The PDK used here is IHP SG13G2 with a modified .lib file: the timing, capacitance and power values were changed, while the .lef, .gds and wire RC files are unchanged. All results below are for the modified .lib, and differ from what the original PDK gives.

[config.mk]
export PLATFORM = ihp-sg13g2
export DESIGN_NAME = pll_lock_sequencer
export DESIGN_NICKNAME = d
export VERILOG_FILES = /design/src/rtl/pll_lock_sequencer.sv
export SDC_FILE = /design/constraint.sdc
export NUM_CORES = 1
export LEC_CHECK = 0
export BUFFER_PORTS_ARGS = -buffer_cell sg13g2_buf_1
export CORE_ASPECT_RATIO = 1.4
export CORE_UTILIZATION = 40
export DETAILED_ROUTE_END_ITERATION = 8
export LIB_FILES = /design/modified/sg13g2_stdcell_typ_1p20V_25C.lib
export PLACE_DENSITY = 0.58
export SETUP_SLACK_MARGIN = 0.1
export SYNTH_ARGS = -nofsm -noshare
export SYNTH_HDL_FRONTEND = slang
export SYNTH_SLANG_ARGS = --single-unit
[constraint.sdc]
create_clock -name REFERENCECLK -period 0.8 [get_ports REFERENCECLK]
set_input_delay 0.12 -clock REFERENCECLK [delete_from_list [all_inputs] [get_ports REFERENCECLK]]
set_output_delay 0.12 -clock REFERENCECLK [all_outputs]
set_load 0.02 [all_outputs]
[src/rtl/pll_lock_sequencer.sv]
// PLL power-up sequencer for the iCE40 SB_PLL40_CORE wrapper.
// It holds the PLL in reset and waits for LOCK with a timeout. LOCK must
// stay high for a set time before READY is raised. The sequencer retries
// on a timeout or on loss of lock. When the retries run out it parks in
// FAULT and, optionally, bypasses the PLL.
module pll_lock_sequencer #(
  parameter int RESET_CYCLES    = 100,
  parameter int LOCK_TIMEOUT    = 10000,
  parameter int STABLE_CYCLES   = 1000,
  parameter int MAX_RETRIES     = 3,
  parameter int BYPASS_ON_FAULT = 1,
  localparam int RW             = $clog2(MAX_RETRIES + 1)
) (
  input  logic          REFERENCECLK,
  input  logic          RESET,
  input  logic          PLL_LOCK,
  input  logic          RESTART,
  output logic          PLL_RESETB,
  output logic          PLL_BYPASS,
  output logic          READY,
  output logic          FAULT,
  output logic [RW-1:0] RETRY_COUNT
);

  // One counter serves every timed state, so size it for the longest interval.
  localparam int CNT_MAX_A = (RESET_CYCLES > LOCK_TIMEOUT) ? RESET_CYCLES : LOCK_TIMEOUT;
  localparam int CNT_MAX   = (CNT_MAX_A > STABLE_CYCLES) ? CNT_MAX_A : STABLE_CYCLES;
  localparam int CW        = $clog2(CNT_MAX + 1);

  localparam logic [CW-1:0] HOLD_LAST    = CW'(RESET_CYCLES - 1);
  localparam logic [CW-1:0] TIMEOUT_LAST = CW'(LOCK_TIMEOUT - 1);
  localparam logic [CW-1:0] STABLE_LAST  = CW'(STABLE_CYCLES - 1);
  localparam logic [CW-1:0] CNT_ONE      = CW'(1);
  localparam logic [RW-1:0] RETRY_LAST   = RW'(MAX_RETRIES - 1);
  localparam logic [RW-1:0] RETRY_MAX    = RW'(MAX_RETRIES);
  localparam logic [RW-1:0] RETRY_ONE    = RW'(1);
  localparam logic          BYPASS_LVL   = (BYPASS_ON_FAULT != 0);

  typedef enum logic [2:0] {
    HOLD      = 3'd0,
    WAIT_LOCK = 3'd1,
    STABLE    = 3'd2,
    RUN       = 3'd3,
    FLT       = 3'd4
  } state_t;

  state_t        state;
  logic [CW-1:0] cnt;
  logic          lock_meta;
  logic          lock_s;
  logic          attempt_fail;

  // Two-flop synchronizer that brings the asynchronous LOCK into REFERENCECLK.
  always_ff @(posedge REFERENCECLK or negedge RESET) begin
    if (!RESET) begin
      lock_meta <= 1'b0;
      lock_s    <= 1'b0;
    end else begin
      lock_meta <= PLL_LOCK;
      lock_s    <= lock_meta;
    end
  end

  // An attempt fails on a WAIT_LOCK timeout, or on lock loss after READY.
  // A lock that arrives on the timeout cycle takes precedence over the timeout.
  always_comb begin
    attempt_fail = 1'b0;
    if (state == WAIT_LOCK && !lock_s && cnt == TIMEOUT_LAST) attempt_fail = 1'b1;
    if (state == RUN && !lock_s)                               attempt_fail = 1'b1;
  end

  // Sequencer FSM. Every output is a flop that is updated on the same edge
  // as the state change it belongs to.
  always_ff @(posedge REFERENCECLK or negedge RESET) begin
    if (!RESET) begin
      state       <= HOLD;
      cnt         <= '0;
      PLL_RESETB  <= 1'b0;
      PLL_BYPASS  <= 1'b0;
      READY       <= 1'b0;
      FAULT       <= 1'b0;
      RETRY_COUNT <= '0;
    end else if (RESTART) begin
      state       <= HOLD;
      cnt         <= '0;
      PLL_RESETB  <= 1'b0;
      PLL_BYPASS  <= 1'b0;
      READY       <= 1'b0;
      FAULT       <= 1'b0;
      RETRY_COUNT <= '0;
    end else if (attempt_fail) begin
      cnt        <= '0;
      PLL_RESETB <= 1'b0;
      READY      <= 1'b0;
      if (RETRY_COUNT == RETRY_LAST) begin
        RETRY_COUNT <= RETRY_MAX;
        state       <= FLT;
        FAULT       <= 1'b1;
        PLL_BYPASS  <= BYPASS_LVL;
      end else begin
        RETRY_COUNT <= RETRY_COUNT + RETRY_ONE;
        state       <= HOLD;
      end
    end else begin
      case (state)
        HOLD: begin
          if (cnt == HOLD_LAST) begin
            state      <= WAIT_LOCK;
            cnt        <= '0;
            PLL_RESETB <= 1'b1;
          end else begin
            cnt <= cnt + CNT_ONE;
          end
        end
        WAIT_LOCK: begin
          if (lock_s) begin
            state <= STABLE;
            cnt   <= '0;
          end else begin
            cnt <= cnt + CNT_ONE;
          end
        end
        STABLE: begin
          // A glitch restarts the lock wait. It is not counted as a failure.
          if (!lock_s) begin
            state <= WAIT_LOCK;
            cnt   <= '0;
          end else if (cnt == STABLE_LAST) begin
            state <= RUN;
            cnt   <= '0;
            READY <= 1'b1;
          end else begin
            cnt <= cnt + CNT_ONE;
          end
        end
        RUN: begin
          cnt <= '0;
        end
        FLT: begin
          cnt <= '0;
        end
        default: begin
          state <= HOLD;
          cnt   <= '0;
        end
      endcase
    end
  end

endmodule

[ihp-sg13g2_excerpts/config.mk]
# From ihp-sg13g2/config.mk (excerpt)
# The design's config.mk overrides what is set with ?=.
export DONT_USE_CELLS += \
sg13g2_lgcp_1 \
sg13g2_sighold \
sg13g2_slgcp_1 \
sg13g2_dfrbp_2
export CORE_MARGIN ?= 17.5
export PLACE_DENSITY ?= 0.65
export MIN_ROUTING_LAYER    ?= Metal2
export MAX_ROUTING_LAYER    ?= Metal5
[ihp-sg13g2_excerpts/tech.lef]
# From ihp-sg13g2/lef/sg13g2_tech.lef (excerpt)
LAYER Metal2
  TYPE ROUTING ;
  DIRECTION VERTICAL ;
  PITCH 0.48 ;
  WIDTH 0.20 ;
END Metal2
LAYER Metal3
  TYPE ROUTING ;
  DIRECTION HORIZONTAL ;
  PITCH 0.42 ;
  WIDTH 0.20 ;
END Metal3
LAYER Metal4
  TYPE ROUTING ;
  DIRECTION VERTICAL ;
  PITCH 0.48 ;
  WIDTH 0.20 ;
END Metal4
LAYER Metal5
  TYPE ROUTING ;
  DIRECTION HORIZONTAL ;
  PITCH 0.42 ;
  WIDTH 0.20 ;
END Metal5
# From ihp-sg13g2/lef/sg13g2_stdcell.lef (excerpt)
SITE CoreSite
  CLASS CORE ;
  SIZE 0.48 BY 3.78 ;
END CoreSite
[ihp-sg13g2_excerpts/setRC.tcl]
# From ihp-sg13g2/setRC.tcl (excerpt)
# kohm/um and pF/um, for estimates until the routed wires are extracted.
set_layer_rc -layer Metal2 -resistance 2.53519E-03 -capacitance 1.69121E-04
set_layer_rc -layer Metal3 -resistance 1.54329E-03 -capacitance 1.82832E-04
set_layer_rc -layer Metal4 -resistance 6.31424E-04 -capacitance 1.66454E-04
set_layer_rc -layer Metal5 -resistance 6.84051E-04 -capacitance 8.57431E-05
set_wire_rc -signal -resistance 2.07259E-03 -capacitance 1.73072E-04
set_wire_rc -clock -resistance 2.48603E-03 -capacitance 1.44812E-04
[ihp-sg13g2_excerpts/modified/cells.lib]
/* Modified .lib (not the original IHP SG13G2 values) */
/* Excerpt of the modified library that the flow read. It holds, for a selection of cell families,
   the type with the most instances after synthesis of run 1. It also covers part of the worst setup
   path after layout of run 1. Some of that path's arcs have their delay table, with only the index
   points near the path's slews and loads. Where several tables fit an arc's edges, the slowest sets
   its delay; tables that set no delay on this path are left out. Further tables are examples, with
   their first few index points only. Other cells, attributes and tables are omitted. */
/* /design/modified/sg13g2_stdcell_typ_1p20V_25C.lib (modified) */
library (sg13g2_stdcell_typ_1p20V_25C) {
  delay_model : table_lookup;
  capacitive_load_unit (1,pf);
  leakage_power_unit : "1pW";
  time_unit : "1ns";
  voltage_unit : "1V";
  nom_voltage : 1.2;
  power_lut_template (POWER_7x7ds1) {
    variable_1 : input_transition_time;
    variable_2 : total_output_net_capacitance;
  }
  lu_table_template (TIMING_DELAY_7x7ds1) {
    variable_1 : input_net_transition;
    variable_2 : total_output_net_capacitance;
  }
  power_lut_template (passive_POWER_7x1ds1) {
    variable_1 : input_transition_time;
  }
  cell (sg13g2_a21oi_1) {
    area : 9.072;
    cell_leakage_power : 180.874;
    pin (Y) {
      direction : "output";
      function : "!((A1*A2)+B1)";
      timing () {
        related_pin : "A1";
        timing_sense : negative_unate;
        timing_type : combinational;
        cell_rise (TIMING_DELAY_7x7ds1) {
          index_1 ("0.0186, 0.0966");
          index_2 ("0.001, 0.0234");
          values ( \
            "0.0436265, 0.166194", \
            "0.0675625, 0.196381" \
          );
        }
      }
    }
    pin (A1) {
      direction : "input";
      capacitance : 0.00418935;
    }
    pin (A2) {
      direction : "input";
      capacitance : 0.00423879;
    }
    pin (B1) {
      direction : "input";
      capacitance : 0.00400082;
    }
  }
  cell (sg13g2_and2_1) {
    area : 9.072;
    cell_leakage_power : 159.628;
    pin (X) {
      direction : "output";
      function : "(A*B)";
      timing () {
        related_pin : "A";
        timing_sense : positive_unate;
        timing_type : combinational;
        cell_rise (TIMING_DELAY_7x7ds1) {
          index_1 ("0.0186, 0.0966, 0.174");
          index_2 ("0.001, 0.0234");
          values ( \
            "0.051712, 0.105364", \
            "0.07682, 0.131231", \
            "0.0932966, 0.148352" \
          );
        }
      }
    }
    pin (A) {
      direction : "input";
      capacitance : 0.00264426;
    }
    pin (B) {
      direction : "input";
      capacitance : 0.00263756;
    }
  }
  cell (sg13g2_buf_1) {
    area : 7.2576;
    pin (X) {
      direction : "output";
      function : "A";
      timing () {
        related_pin : "A";
        timing_sense : positive_unate;
        timing_type : combinational;
        cell_rise (TIMING_DELAY_7x7ds1) {
          index_1 ("0.0966, 0.174, 0.3294");
          index_2 ("0.001, 0.0234");
          values ( \
            "0.0788256, 0.141767", \
            "0.0985986, 0.16224", \
            "0.126263, 0.192569" \
          );
        }
      }
    }
    pin (A) {
      direction : "input";
      capacitance : 0.00258026;
    }
  }
  cell (sg13g2_buf_2) {
    area : 9.072;
    cell_leakage_power : 239.639;
    pin (X) {
      direction : "output";
      function : "A";
    }
    pin (A) {
      direction : "input";
      capacitance : 0.00298596;
    }
  }
  cell (sg13g2_dfrbpq_1) {
    area : 48.9888;
    cell_leakage_power : 908.718;
    pin (Q) {
      direction : "output";
      function : "IQ";
      timing () {
        related_pin : "CLK";
        timing_sense : non_unate;
        timing_type : rising_edge;
        cell_rise (TIMING_DELAY_7x7ds1) {
          index_1 ("0.0186, 0.0966");
          index_2 ("0.001, 0.0234, 0.039");
          values ( \
            "0.14537, 0.206047, 0.246331", \
            "0.180311, 0.241523, 0.281915" \
          );
        }
      }
    }
    pin (CLK) {
      direction : "input";
      capacitance : 0.00296356;
      internal_power () {
        rise_power (passive_POWER_7x1ds1) {
          index_1 ("0.0186, 0.0966, 0.174");
          values ( \
            "0.00905838, 0.00874161, 0.00876326" \
          );
        }
      }
    }
    pin (D) {
      direction : "input";
      capacitance : 0.00151899;
    }
    pin (RESET_B) {
      direction : "input";
      capacitance : 0.00544273;
    }
    ff (IQ,IQN) {
      clear : "RESET_B'";
      clocked_on : "CLK";
      next_state : "D";
    }
  }
  cell (sg13g2_inv_1) {
    area : 5.4432;
    cell_leakage_power : 120.966;
    pin (Y) {
      direction : "output";
      function : "!(A)";
      timing () {
        related_pin : "A";
        timing_sense : negative_unate;
        timing_type : combinational;
        cell_rise (TIMING_DELAY_7x7ds1) {
          index_1 ("0.0186, 0.0966");
          index_2 ("0.001, 0.0234");
          values ( \
            "0.0125445, 0.0517871", \
            "0.0242984, 0.0777012" \
          );
        }
      }
    }
    pin (A) {
      direction : "input";
      capacitance : 0.00384238;
    }
  }
  cell (sg13g2_mux2_1) {
    area : 18.144;
    cell_leakage_power : 384.289;
    pin (X) {
      direction : "output";
      function : "(!S*A0)+(S*A1)";
      timing () {
        related_pin : "S";
        timing_sense : negative_unate;
        timing_type : combinational;
        when : "(A0 * !A1)";
        cell_rise (TIMING_DELAY_7x7ds1) {
          index_1 ("0.0186, 0.0966");
          index_2 ("0.001, 0.0234");
          values ( \
            "0.0889827, 0.142299", \
            "0.114625, 0.168021" \
          );
        }
      }
    }
    pin (A0) {
      direction : "input";
      capacitance : 0.00286397;
    }
    pin (A1) {
      direction : "input";
      capacitance : 0.00297115;
    }
    pin (S) {
      direction : "input";
      capacitance : 0.00520182;
    }
  }
  cell (sg13g2_nand2_1) {
    area : 7.2576;
    cell_leakage_power : 103.994;
    pin (Y) {
      direction : "output";
      function : "!(A*B)";
      timing () {
        related_pin : "B";
        timing_sense : negative_unate;
        timing_type : combinational;
        cell_fall (TIMING_DELAY_7x7ds1) {
          index_1 ("0.0186, 0.0966");
          index_2 ("0.001, 0.0234");
          values ( \
            "0.022439, 0.082032", \
            "0.0382044, 0.105638" \
          );
        }
      }
    }
    pin (A) {
      direction : "input";
      capacitance : 0.00297251;
    }
    pin (B) {
      direction : "input";
      capacitance : 0.00306746;
    }
  }
  cell (sg13g2_nor2_1) {
    area : 7.2576;
    cell_leakage_power : 111.117;
    pin (Y) {
      direction : "output";
      function : "!(A+B)";
      timing () {
        related_pin : "A";
        timing_sense : negative_unate;
        timing_type : combinational;
        cell_rise (TIMING_DELAY_7x7ds1) {
          index_1 ("0.0186, 0.0966");
          index_2 ("0.001, 0.0234");
          values ( \
            "0.020974, 0.0864585", \
            "0.0328053, 0.10202" \
          );
        }
      }
      internal_power () {
        related_pin : "B";
        rise_power (POWER_7x7ds1) {
          index_1 ("0.0186, 0.0966, 0.174");
          index_2 ("0.001, 0.0234");
          values ( \
            "0.00221144, 0.00262507", \
            "0.00212886, 0.0023743", \
            "0.00228141, 0.00235241" \
          );
        }
      }
    }
    pin (A) {
      direction : "input";
      capacitance : 0.00349678;
    }
    pin (B) {
      direction : "input";
      capacitance : 0.00335692;
    }
  }
  cell (sg13g2_o21ai_1) {
    area : 9.072;
    cell_leakage_power : 146.902;
    pin (Y) {
      direction : "output";
      function : "!((A1+A2)*B1)";
      timing () {
        related_pin : "A1";
        timing_sense : negative_unate;
        timing_type : combinational;
        cell_rise (TIMING_DELAY_7x7ds1) {
          index_1 ("0.0186, 0.0966");
          index_2 ("0.001, 0.0234, 0.039");
          values ( \
            "0.046789, 0.156539, 0.231689", \
            "0.0667438, 0.179222, 0.25457" \
          );
        }
      }
    }
    pin (A1) {
      direction : "input";
      capacitance : 0.00404586;
    }
    pin (A2) {
      direction : "input";
      capacitance : 0.00400872;
    }
    pin (B1) {
      direction : "input";
      capacitance : 0.00385156;
    }
  }
  cell (sg13g2_or4_1) {
    area : 14.5152;
    cell_leakage_power : 182.44;
    pin (X) {
      direction : "output";
      function : "(A+B+C+D)";
      timing () {
        related_pin : "C";
        timing_sense : positive_unate;
        timing_type : combinational;
        cell_fall (TIMING_DELAY_7x7ds1) {
          index_1 ("0.0186, 0.0966");
          index_2 ("0.001, 0.0234, 0.039");
          values ( \
            "0.10473, 0.159313, 0.185643", \
            "0.120875, 0.17586, 0.202084" \
          );
        }
      }
    }
    pin (A) {
      direction : "input";
      capacitance : 0.00284664;
    }
    pin (B) {
      direction : "input";
      capacitance : 0.00274687;
    }
    pin (C) {
      direction : "input";
      capacitance : 0.00271083;
    }
    pin (D) {
      direction : "input";
      capacitance : 0.00262052;
    }
  }
  cell (sg13g2_xor2_1) {
    area : 14.5152;
    cell_leakage_power : 184.817;
    pin (X) {
      direction : "output";
      function : "(A^B)";
      timing () {
        related_pin : "A";
        timing_sense : non_unate;
        timing_type : combinational;
        cell_rise (TIMING_DELAY_7x7ds1) {
          index_1 ("0.0186, 0.0966, 0.174");
          index_2 ("0.001, 0.0234, 0.039");
          values ( \
            "0.0552026, 0.179227, 0.264171", \
            "0.0820992, 0.210341, 0.295561", \
            "0.098559, 0.236532, 0.322466" \
          );
        }
      }
      internal_power () {
        related_pin : "B";
        rise_power (POWER_7x7ds1) {
          index_1 ("0.0186, 0.0966");
          index_2 ("0.001, 0.0234, 0.039");
          values ( \
            "0.00794106, 0.00747315, 0.00723124", \
            "0.00716229, 0.00710025, 0.00694396" \
          );
        }
      }
    }
    pin (A) {
      direction : "input";
      capacitance : 0.00591763;
    }
    pin (B) {
      direction : "input";
      capacitance : 0.00528968;
    }
  }
}
# results with the modified .lib
# Yosys cells after proc, flatten, opt, wreduce, memory -nomap -nowiden
# Cells that the tools add are included.
[totals]
register_bits = 24
input_bits = 4
out_inout_bits = 6
word_cells = 71
[classes]
n_addsub = 2
n_eq_ne = 12
muxes = 32
n_reduce_logical = 17
[ops]
columns = ["cell", "count"]
rows = [
  ["two-way mux 14 bit", 6],
  ["case mux 14 bit (3 select lines)", 1],
  ["two-way mux 3 bit", 7],
  ["nonzero test 3 bit", 5],
  ["adder 14 x 1 -> 14 bit, second input constant", 1],
  ["equality test 14 x 10 -> 1 bit, second input constant", 1],
  ["equality test 14 bit, second input constant", 1],
  ["equality test 14 x 7 -> 1 bit, second input constant", 1],
  ["two-way mux 1 bit", 14],
  ["case mux 3 bit (4 select lines)", 1],
  ["!= test 4 bit, second input constant", 2],
  ["equality test 3 x 2 -> 1 bit, second input constant", 2],
  ["two-way mux 2 bit", 3],
  ["!= test 5 bit, second input constant", 1],
  ["AND reduction 2 bit", 2],
  ["AND reduction 4 bit", 1],
  ["nonzero test 2 bit", 2],
  ["equality test 3 x 1 -> 1 bit, second input constant", 1],
  ["equality test 3 bit, second input constant", 1],
  ["logical AND 1 bit", 3],
  ["zero test 3 bit", 1],
  ["!= test 3 x 1 -> 1 bit, second input constant", 1],
  ["AND reduction 3 bit", 1],
  ["adder 2 x 1 -> 2 bit, second input constant", 1],
  ["other kinds (3)", 3],
]

# Longest topological paths before layout
# Gate-level depths: netlist of run 1.
[logic_depth]
ltp_word = 7
mapped_depth = 6
depth_no_buf = 5

# Worst setup path before layout of run 1
# No wires, ideal clock.
[synth_timing]
path_kind = "flip-flop to flip-flop"
startpoint = "register cnt[7]"
endpoint = "register FAULT"
setup_ns = 0.117
t_arrival_ns = 0.676
required_time_ns = 0.683
slack_ns = 0.007
path_stages_with_launch = 6
path_buffers = 0
period_less_slack_ns = 0.793
cell_sequence = "dfrbpq_1 nand3b_1 or4_1 o21ai_1 nand4_1 a21oi_1"
[synth_between]
elab_chain_cells = 6
[synth_rtl]
columns = ["element", "line", "rtl"]
rows = [
  ["start: declaration", "48", "logic [CW-1:0] cnt;"],
  ["start signal: assignment", "112", "cnt <= cnt + CNT_ONE;"],
  ["start signal: assignment", "120", "cnt <= cnt + CNT_ONE;"],
  ["start signal: assignment", "133", "cnt <= cnt + CNT_ONE;"],
  ["equality test 14 bit", "68", "if (state == WAIT_LOCK && !lock_s && cnt == TIMEOUT_LAST) attempt_fail = 1'b1;"],
  ["logical AND 1 bit", "68", ""],
  ["two-way mux 1 bit", "68", ""],
  ["two-way mux 1 bit", "69", "if (state == RUN && !lock_s) attempt_fail = 1'b1;"],
  ["nonzero test 2 bit (no line)", "n/a", ""],
  ["AND reduction 2 bit (no line)", "n/a", ""],
  ["end signal: assignment", "81", "FAULT <= 1'b0;"],
  ["end signal: assignment", "89", "FAULT <= 1'b0;"],
  ["end signal: assignment", "98", "FAULT <= 1'b1;"],
  ["end: declaration", "21", "output logic FAULT,"],
]
# No other way between the ends.
# A chain may end at the register's enable or synchronous reset.

# Worst setup path in the final report of run 1
[layout_timing]
startpoint = "register cnt[13]"
endpoint = "register RETRY_COUNT[1]"
[layout_between]
elab_chain_cells = 5
[layout_rtl]
columns = ["element", "line", "rtl"]
rows = [
  ["equality test 14 bit", "68", ""],
  ["logical AND 1 bit", "68", ""],
  ["two-way mux 1 bit", "68", ""],
  ["two-way mux 1 bit", "69", ""],
  ["nonzero test 2 bit (no line)", "n/a", ""],
  ["end signal: assignment", "101", "RETRY_COUNT <= RETRY_COUNT + RETRY_ONE;"],
  ["end: declaration", "22", "output logic [RW-1:0] RETRY_COUNT"],
]
# No other way between the ends.

# The excerpt's cells in the synthesized netlist of run 1
[synth_cell_usage]
columns = ["lib_cell", "count", "area_um2"]
rows = [
  ["dfrbpq_1", 24, 1175.7],
  ["nor2_1", 17, 123.4],
  ["a21oi_1", 11, 99.8],
  ["nand2_1", 9, 65.3],
  ["xor2_1", 8, 116.1],
  ["inv_1", 7, 38.1],
  ["and2_1", 4, 36.3],
  ["buf_2", 3, 27.2],
  ["mux2_1", 2, 36.3],
  ["or4_1", 2, 29.0],
  ["o21ai_1", 2, 18.1],
  ["buf_1", 2, 14.5],
  ["other types (13)", 41, 451.8],
  ["all cells", 132, 2231.7],
]

# Slew, load and delay along the final worst setup path of run 1
# Extracted parasitics: loads include the wires, and delays are computed at the effective capacitance, not at the whole load.
[layout_launch]
path_kind = "flip-flop to flip-flop"
launch_clock_arrival_ns = 0.1815
[layout_path_arcs]
columns = ["lib_cell", "arc", "edge_in_out", "input_wire_delay_ns", "in_slew_ns", "load_cap_pF", "arc_delay_ns", "out_arrival_ns"]
rows = [
  ["dfrbpq_1", "CLK->Q", "rise->rise", 0.0000, 0.0411, 0.0198, 0.2062, 0.3877],
  ["nand2_1", "B->Y", "rise->fall", 0.0005, 0.0816, 0.0035, 0.0424, 0.4306],
  ["or4_1", "C->X", "fall->fall", 0.0000, 0.0245, 0.0116, 0.1318, 0.5624],
  ["o21ai_1", "A1->Y", "fall->rise", 0.0001, 0.0432, 0.0131, 0.1128, 0.6753],
  ["buf_1", "A->X", "rise->rise", 0.0001, 0.1113, 0.0080, 0.1022, 0.7776],
  ["nand3_1", "A->Y", "rise->fall", 0.0000, 0.0416, 0.0062, 0.0538, 0.8315],
  ["mux2_1", "S->X", "fall->rise", 0.0001, 0.0492, 0.0024, 0.1023, 0.9338],
]
[layout_capture]
t_arrival_ns = 0.9338
required_time_ns = 0.8839
slack_ns = -0.0500

# results with the modified .lib
==> results of run 1 <==
==> sequential cells by signal (all words and copies together), names as in the netlist <==
name         cells
PLL_RESETB       1
lock_s           1
state            3
FAULT            1
lock_meta        1
RETRY_COUNT      2
READY            1
cnt             14
==> cells by family after synthesis <==
group,synth area share [%]
buf+inv,3.58
compound gates,6.50
flops,52.7
xor+xnor,8.46
mux,1.63
simple gates,27.2
==> layer usage <==
layer   vias to the layer above  routed length [µm]  GRT usage, %
Metal1                      562                   -             -
Metal2                      499                2310          13.2
Metal3                       43                1450          6.30
Metal4                        0                 306         0.631
Metal5                        -                   0             0
==> final cells by class <==
class / count / area [µm²]
fillers: 312 / 2660
repair buffers: 43 / 354
inverters: 7 / 39.9
clock buffers: 7 / 87.1
multi-input cells: 96 / 1090
flip-flops and latches: 24 / 1200
==> final timing paths <==
path / startpoint / to / slack, ns
worst max-delay path: cnt[13] / RETRY_COUNT[1] / -0.05
worst min-delay path: lock_meta / lock_s / 0.18
worst max register to register: cnt[13] / RETRY_COUNT[1] / -0.05
worst min register to register: lock_meta / lock_s / 0.18
max in group asynchronous: RESET / cnt[8] / 0.39
min in group asynchronous: RESET / cnt[3] / 0.21
==> power by group through the flow <==
stage	registers (mW)	clock network [mW]	logic (mW)
floorplan	1.46	0	0.274
global placement	1.48	0	0.305
detailed placement	1.48	0	0.311
CTS	1.47	0.534	0.336
global route	1.49	0.584	0.407
finish	1.48	0.515	0.370
==> timing repair <==
item                                    CTS  global route
setup buffers                            10             1
hold buffers                              0             1
pin swaps                                 9             7
endpoints found under the setup margin   21            21
resized for setup                         6            22
endpoints found under the hold margin     0             1
==> cells in the final DEF (no fill, tap or decap), types with 6 or more instances in the layout <==
cell / count
a21oi_1: 6
nand2_1: 8
buf_4: 6
nand3_1: 8
buf_1: 37
nor2_1: 12
dfrbpq_1: 9
inv_1: 6
xor2_1: 8
dfrbpq_2: 15
==> critical path, cell delays in order, from the launching register on <==
cell and delay, ns:
dfrbpq_1 0.21, nand2_1 0.04, or4_1 0.13, o21ai_1 0.11
buf_1 0.10, nand3_1 0.05, mux2_1 0.10
==> metrics by stage <==
stage | setup TNS (ns) | total power [mW] | instances
2_1_floorplan | 0 | 1.73 | 132
3_3_place_gp | -0.00485 | 1.79 | 158
3_5_place_dp | -0.0720 | 1.79 | 158
4_1_cts | -0.148 | 2.34 | 175
5_1_grt | -0.747 | 2.48 | 177
6_report | -0.313 | 2.36 | 177
==> impl_metrics.json, run 1 <==
{
  "status": "finished, violations left",
  "violations": "setup timing",
  "synth_ff_type": "dfrbpq_1",
  "layout_setup_ws_ns": -0.0500,
  "fmax_mhz": 1180,
  "ys_top_cells_by_area": "dfrbpq_1 53%, nor2_1 5.5%, xor2_1 5.2%, a21oi_1 4.5%, nand3_1 3.3%",
  "drt-initial-drc-count": 53,
  "ys_warn_count": 1,
  "drt_pass1_iterations": 4,
  "start_kind": "flip-flop",
  "required_ns": 0.88,
  "cts_tree": "built",
  "synth-seq-cells": 24,
  "ios": 10,
  "power.leakage_nw": 220,
  "syn_area_per_cell_um2": 16.9,
  "hold_viol": 0,
  "synthCells": 132,
  "clk-insertion-delay-late_ns": 0.19,
  "drive_above_1_share_pct": 29.4,
  "nNetsFinal": 181,
  "worst_ep_arrival_time_ns": 0.93,
  "dieArea_um2": 12100,
  "critical_path_class": "reg -> reg",
  "grt_pass1_wl_um": 6290,
  "netlist_area_um2": 2230,
  "clock-sinks": 24,
  "clk_pin_slew_worst_paths_ns": 0.05,
  "internal_power_mw": 1.81,
  "worst_pin_slew_ns": 0.154,
  "yosysSeqAreaShare_pct": 52.7,
  "globalRouteTotalUtil_pct": 4.84,
  "gp_congestion": 0.453,
  "cts_inserted_buffers": 5,
  "seq_power_share_pct": 62.6,
  "power_density_nw_per_um2": 853,
  "start_util_pct": 41.1,
  "fp.dieH_um": 123,
  "drv_cap": 0,
  "hpwlAfterDp_um": 3050,
  "hold_slack_ns": 0.180,
  "ant_nets": 0,
  "max-vdd-ir-drop_mv": 7.45,
  "antenna_cells": 0,
  "crit_fanout": 3,
  "finalCritPeriodShare_pct": 106,
  "synth_top_area_share_pct": 52.7,
  "synth.most_common_cell": "dfrbpq_1",
  "period_needed_ns": 0.850,
  "power_frac_comb_pct": 15.6,
  "setup_viol": 9,
  "swShare_pct": 23.5,
  "rows": 23,
  "p_sw_mw": 0.555,
  "clock_skew_ns": 0.00585,
  "num_tap_cells": 0,
  "yosysTopAreaCell": "dfrbpq_1",
  "wire_per_inst_um": 23.0,
  "place_area_um2": 2470,
  "slew_headroom_pct": 93.8,
  "vias_per_cell": 6.24,
  "syn_nets": 136,
  "rsz0062_at_grt": "yes",
  "grt_max_degree": 9,
  "worstSetupEndpointType": "flip-flop",
  "clock_path_buffers": 2,
  "overflow": 0,
  "fin_util_pct": 51.0,
  "worstHoldPathCells": 0,
  "hold_class": "reg -> reg",
  "syn_to_final_growth_pct": 24.1,
  "core-area_um2": 5430,
  "reg2regPathDepth": 6,
  "grt_pass1_vias": 1066,
  "drc": 0,
  "synth.top_cells.by_count": "24 x dfrbpq_1, 17 x nor2_1, 11 x a21oi_1",
  "design_area_um2": 2770,
  "h-tree-depth": 2,
  "drv_fanout": 0,
  "vias": 1104,
  "clkPwrFrac_pct": 21.8,
  "port_buffers": 9,
  "root_buffer": "buf_4",
  "die_w_um": 98.1,
  "finalWirelength_um": 4060,
  "place_ws_ns": -0.0237,
  "maxSlewViolCount": 0,
  "grt_antenna_before_repair": 0,
  "ys_types": 25
}
Power figures use the tool's default switching activity.
==> inputs of run 2 (changes only) <==
CELL_PAD_IN_SITES_DETAIL_PLACEMENT = 1   (was default)
CELL_PAD_IN_SITES_GLOBAL_PLACEMENT = 1   (was default)
PLACE_DENSITY = 0.69   (was 0.58)
# results with the modified .lib
==> run 2 against run 1 <==
Global-route usage rose by 0.62 points. First-iteration DRC count did not move. Clock power fell by 1%. Clock skew fell by 0.0023 ns. Worst setup slack improved by 0.016 ns. Wire length rose by 6.0%. Final area fell by 3.3%. Clock-buffer cell count did not move. Register-to-register slack improved by 0.02 ns. Via count fell by 3.3%. Combinational power fell by 5.9%. The run still ends with setup timing unresolved. Highest routed layer unchanged.
==> impl_metrics.json, run 2 (synthesis results as in run 1) <==
{
  "layout_setup_ws_ns": -0.0337,
  "clkPwrFrac_pct": 21.8,
  "max-vdd-ir-drop_mv": 5.02,
  "largest_register_ffs": 14,
  "overflow": 0,
  "drv_fanout": 0,
  "wire_per_inst_um": 24.9,
  "drc": 0,
  "clock-sinks": 24,
  "syn_to_final_growth_pct": 19.9,
  "regMostFlops": "cnt",
  "internal_power_mw": 1.79,
  "power.leakage_nw": 204,
  "required_ns": 0.88,
  "hold_class": "reg -> reg",
  "critPathMaxStageDelay_ns": 0.18,
  "cts_tree": "built",
  "cts_inserted_buffers": 5,
  "drt-initial-drc-count": 53,
  "drv_cap": 0,
  "vias": 1068,
  "final_cell_mix": "34 x buf_1, 15 x nor2_1, 13 x dfrbpq_2",
  "layout_commonest_cell": "buf_1",
  "finalWirelength_um": 4310,
  "h-tree-depth": 2,
  "gp_congestion": 0.449,
  "ant_nets": 0,
  "p_sw_mw": 0.538,
  "critical_path_class": "reg -> reg",
  "fmax_mhz": 1200,
  "cp_cell_sequence": "nand3b_1 > or4_1 > o21ai_1 > nand4_1 > a21oi_1",
  "vias_per_cell": 6.17,
  "clk_pin_slew_worst_paths_ns": 0.04,
  "clock_skew_ns": 0.00360,
  "power_frac_comb_pct": 15.0,
  "crit_fanout": 5,
  "violations": "setup timing",
  "cpMaxStageDelayCell": "dfrbpq_2",
  "ios": 10,
  "rows": 23,
  "reg_top3": "cnt x14, state x3, RETRY_COUNT x2",
  "nNetsFinal": 177,
  "core-area_um2": 5430,
  "drive_above_1_share_pct": 20.8,
  "status": "finished, violations left",
  "hpwlAfterDp_um": 3340,
  "start_util_pct": 41.1,
  "place_ws_ns": -0.0290,
  "place_inst": 158,
  "maxSlewViolCount": 0,
  "tns_ns": -0.0809,
  "clk-insertion-delay-late_ns": 0.19,
  "drt_pass1_iterations": 4,
  "period_needed_ns": 0.834,
  "antenna_cells": 0,
  "swShare_pct": 23.1,
  "finalNonFillerCells": 173,
  "finalCritPeriodShare_pct": 104,
  "setup_viol": 6,
  "grt_pass1_vias": 1122,
  "fin_util_pct": 49.3,
  "dieArea_um2": 12100,
  "grt_antenna_before_repair": 0,
  "die_w_um": 98.1,
  "num_tap_cells": 0,
  "root_buffer": "buf_4",
  "worst_ep_arrival_time_ns": 0.91,
  "worstSetupEndpointType": "flip-flop",
  "total_power_mw": 2.33,
  "slew_headroom_pct": 90.8,
  "wl_metal3_um": 1490,
  "power_density_nw_per_um2": 870,
  "seq_power_share_pct": 63.2,
  "globalRouteTotalUtil_pct": 5.45,
  "hold_viol": 0,
  "grt_pass1_wl_um": 7110,
  "wl_metal2_um": 2800,
  "grt_max_degree": 9,
  "port_buffers": 9,
  "worst_pin_slew_ns": 0.231,
  "clock_path_buffers": 2,
  "fp.dieH_um": 123,
  "wl_metal4_um": 23,
  "start_kind": "flip-flop",
  "rsz0062_at_grt": "yes"
}
run 2: per-stage QoR:
stage,area [µm²],hold slack (ns)
after global routing,2680,0.184
after floorplan,2300,0.150
after detailed placement,2490,0.176
after global placement,2490,0.172
final,2680,0.185
after CTS,2630,0.000253
run 2: per-layer routing:
layer   share of wire, %  GRT usage (%)
Metal5                 0              0
Metal3                35           6.89
Metal4              0.53              0
Metal2                65           15.9
run 2: power by group through the flow:
stage / registers, mW / clock network, mW / logic, mW
CTS: 1.47 / 0.523 / 0.341
global route: 1.48 / 0.574 / 0.387
floorplan: 1.46 / 0 / 0.274
finish: 1.47 / 0.509 / 0.348
global placement: 1.48 / 0 / 0.318
detailed placement: 1.48 / 0 / 0.327
run 2: repair_timing:
| action | 4_1_cts | 5_1_grt |
|---|---|---|
| pin swaps | 6 | 7 |
| cloned | 0 | 0 |
| setup buffers | 4 | 3 |
| gates resized for setup | 10 | 1 |
| endpoints found under the setup margin | 21 | 21 |
| hold buffers | 0 | 1 |
| hold endpoints to repair | 0 | 1 |
run 2: final timing paths:
check	slack, ns	depth (start not counted)	to	from
min in group asynchronous	0.20	2	cnt[12]	RESET
hold / removal	0.19	0	lock_s	lock_meta
max in group asynchronous	0.40	2	cnt[9]	RESET
setup / recovery	-0.03	5	FAULT	cnt[7]
setup reg to reg	-0.03	5	FAULT	cnt[7]
hold reg to reg	0.19	0	lock_s	lock_meta
run 2: layout make-up:
cell class	count	area (µm²)
clock buffer	7	87.1
fill	385	2750
inverter	7	39.9
multi-input combinational	96	1020
sequential	24	1200
timing repair buffer	39	328
run 2: critical path: cells and delay by family (launching register included):
| kind | cells | cell delay (ns) |
|---|---|---|
| simple gates | 3 | 0.31 |
| compound gates | 2 | 0.24 |
| flops | 1 | 0.18 |
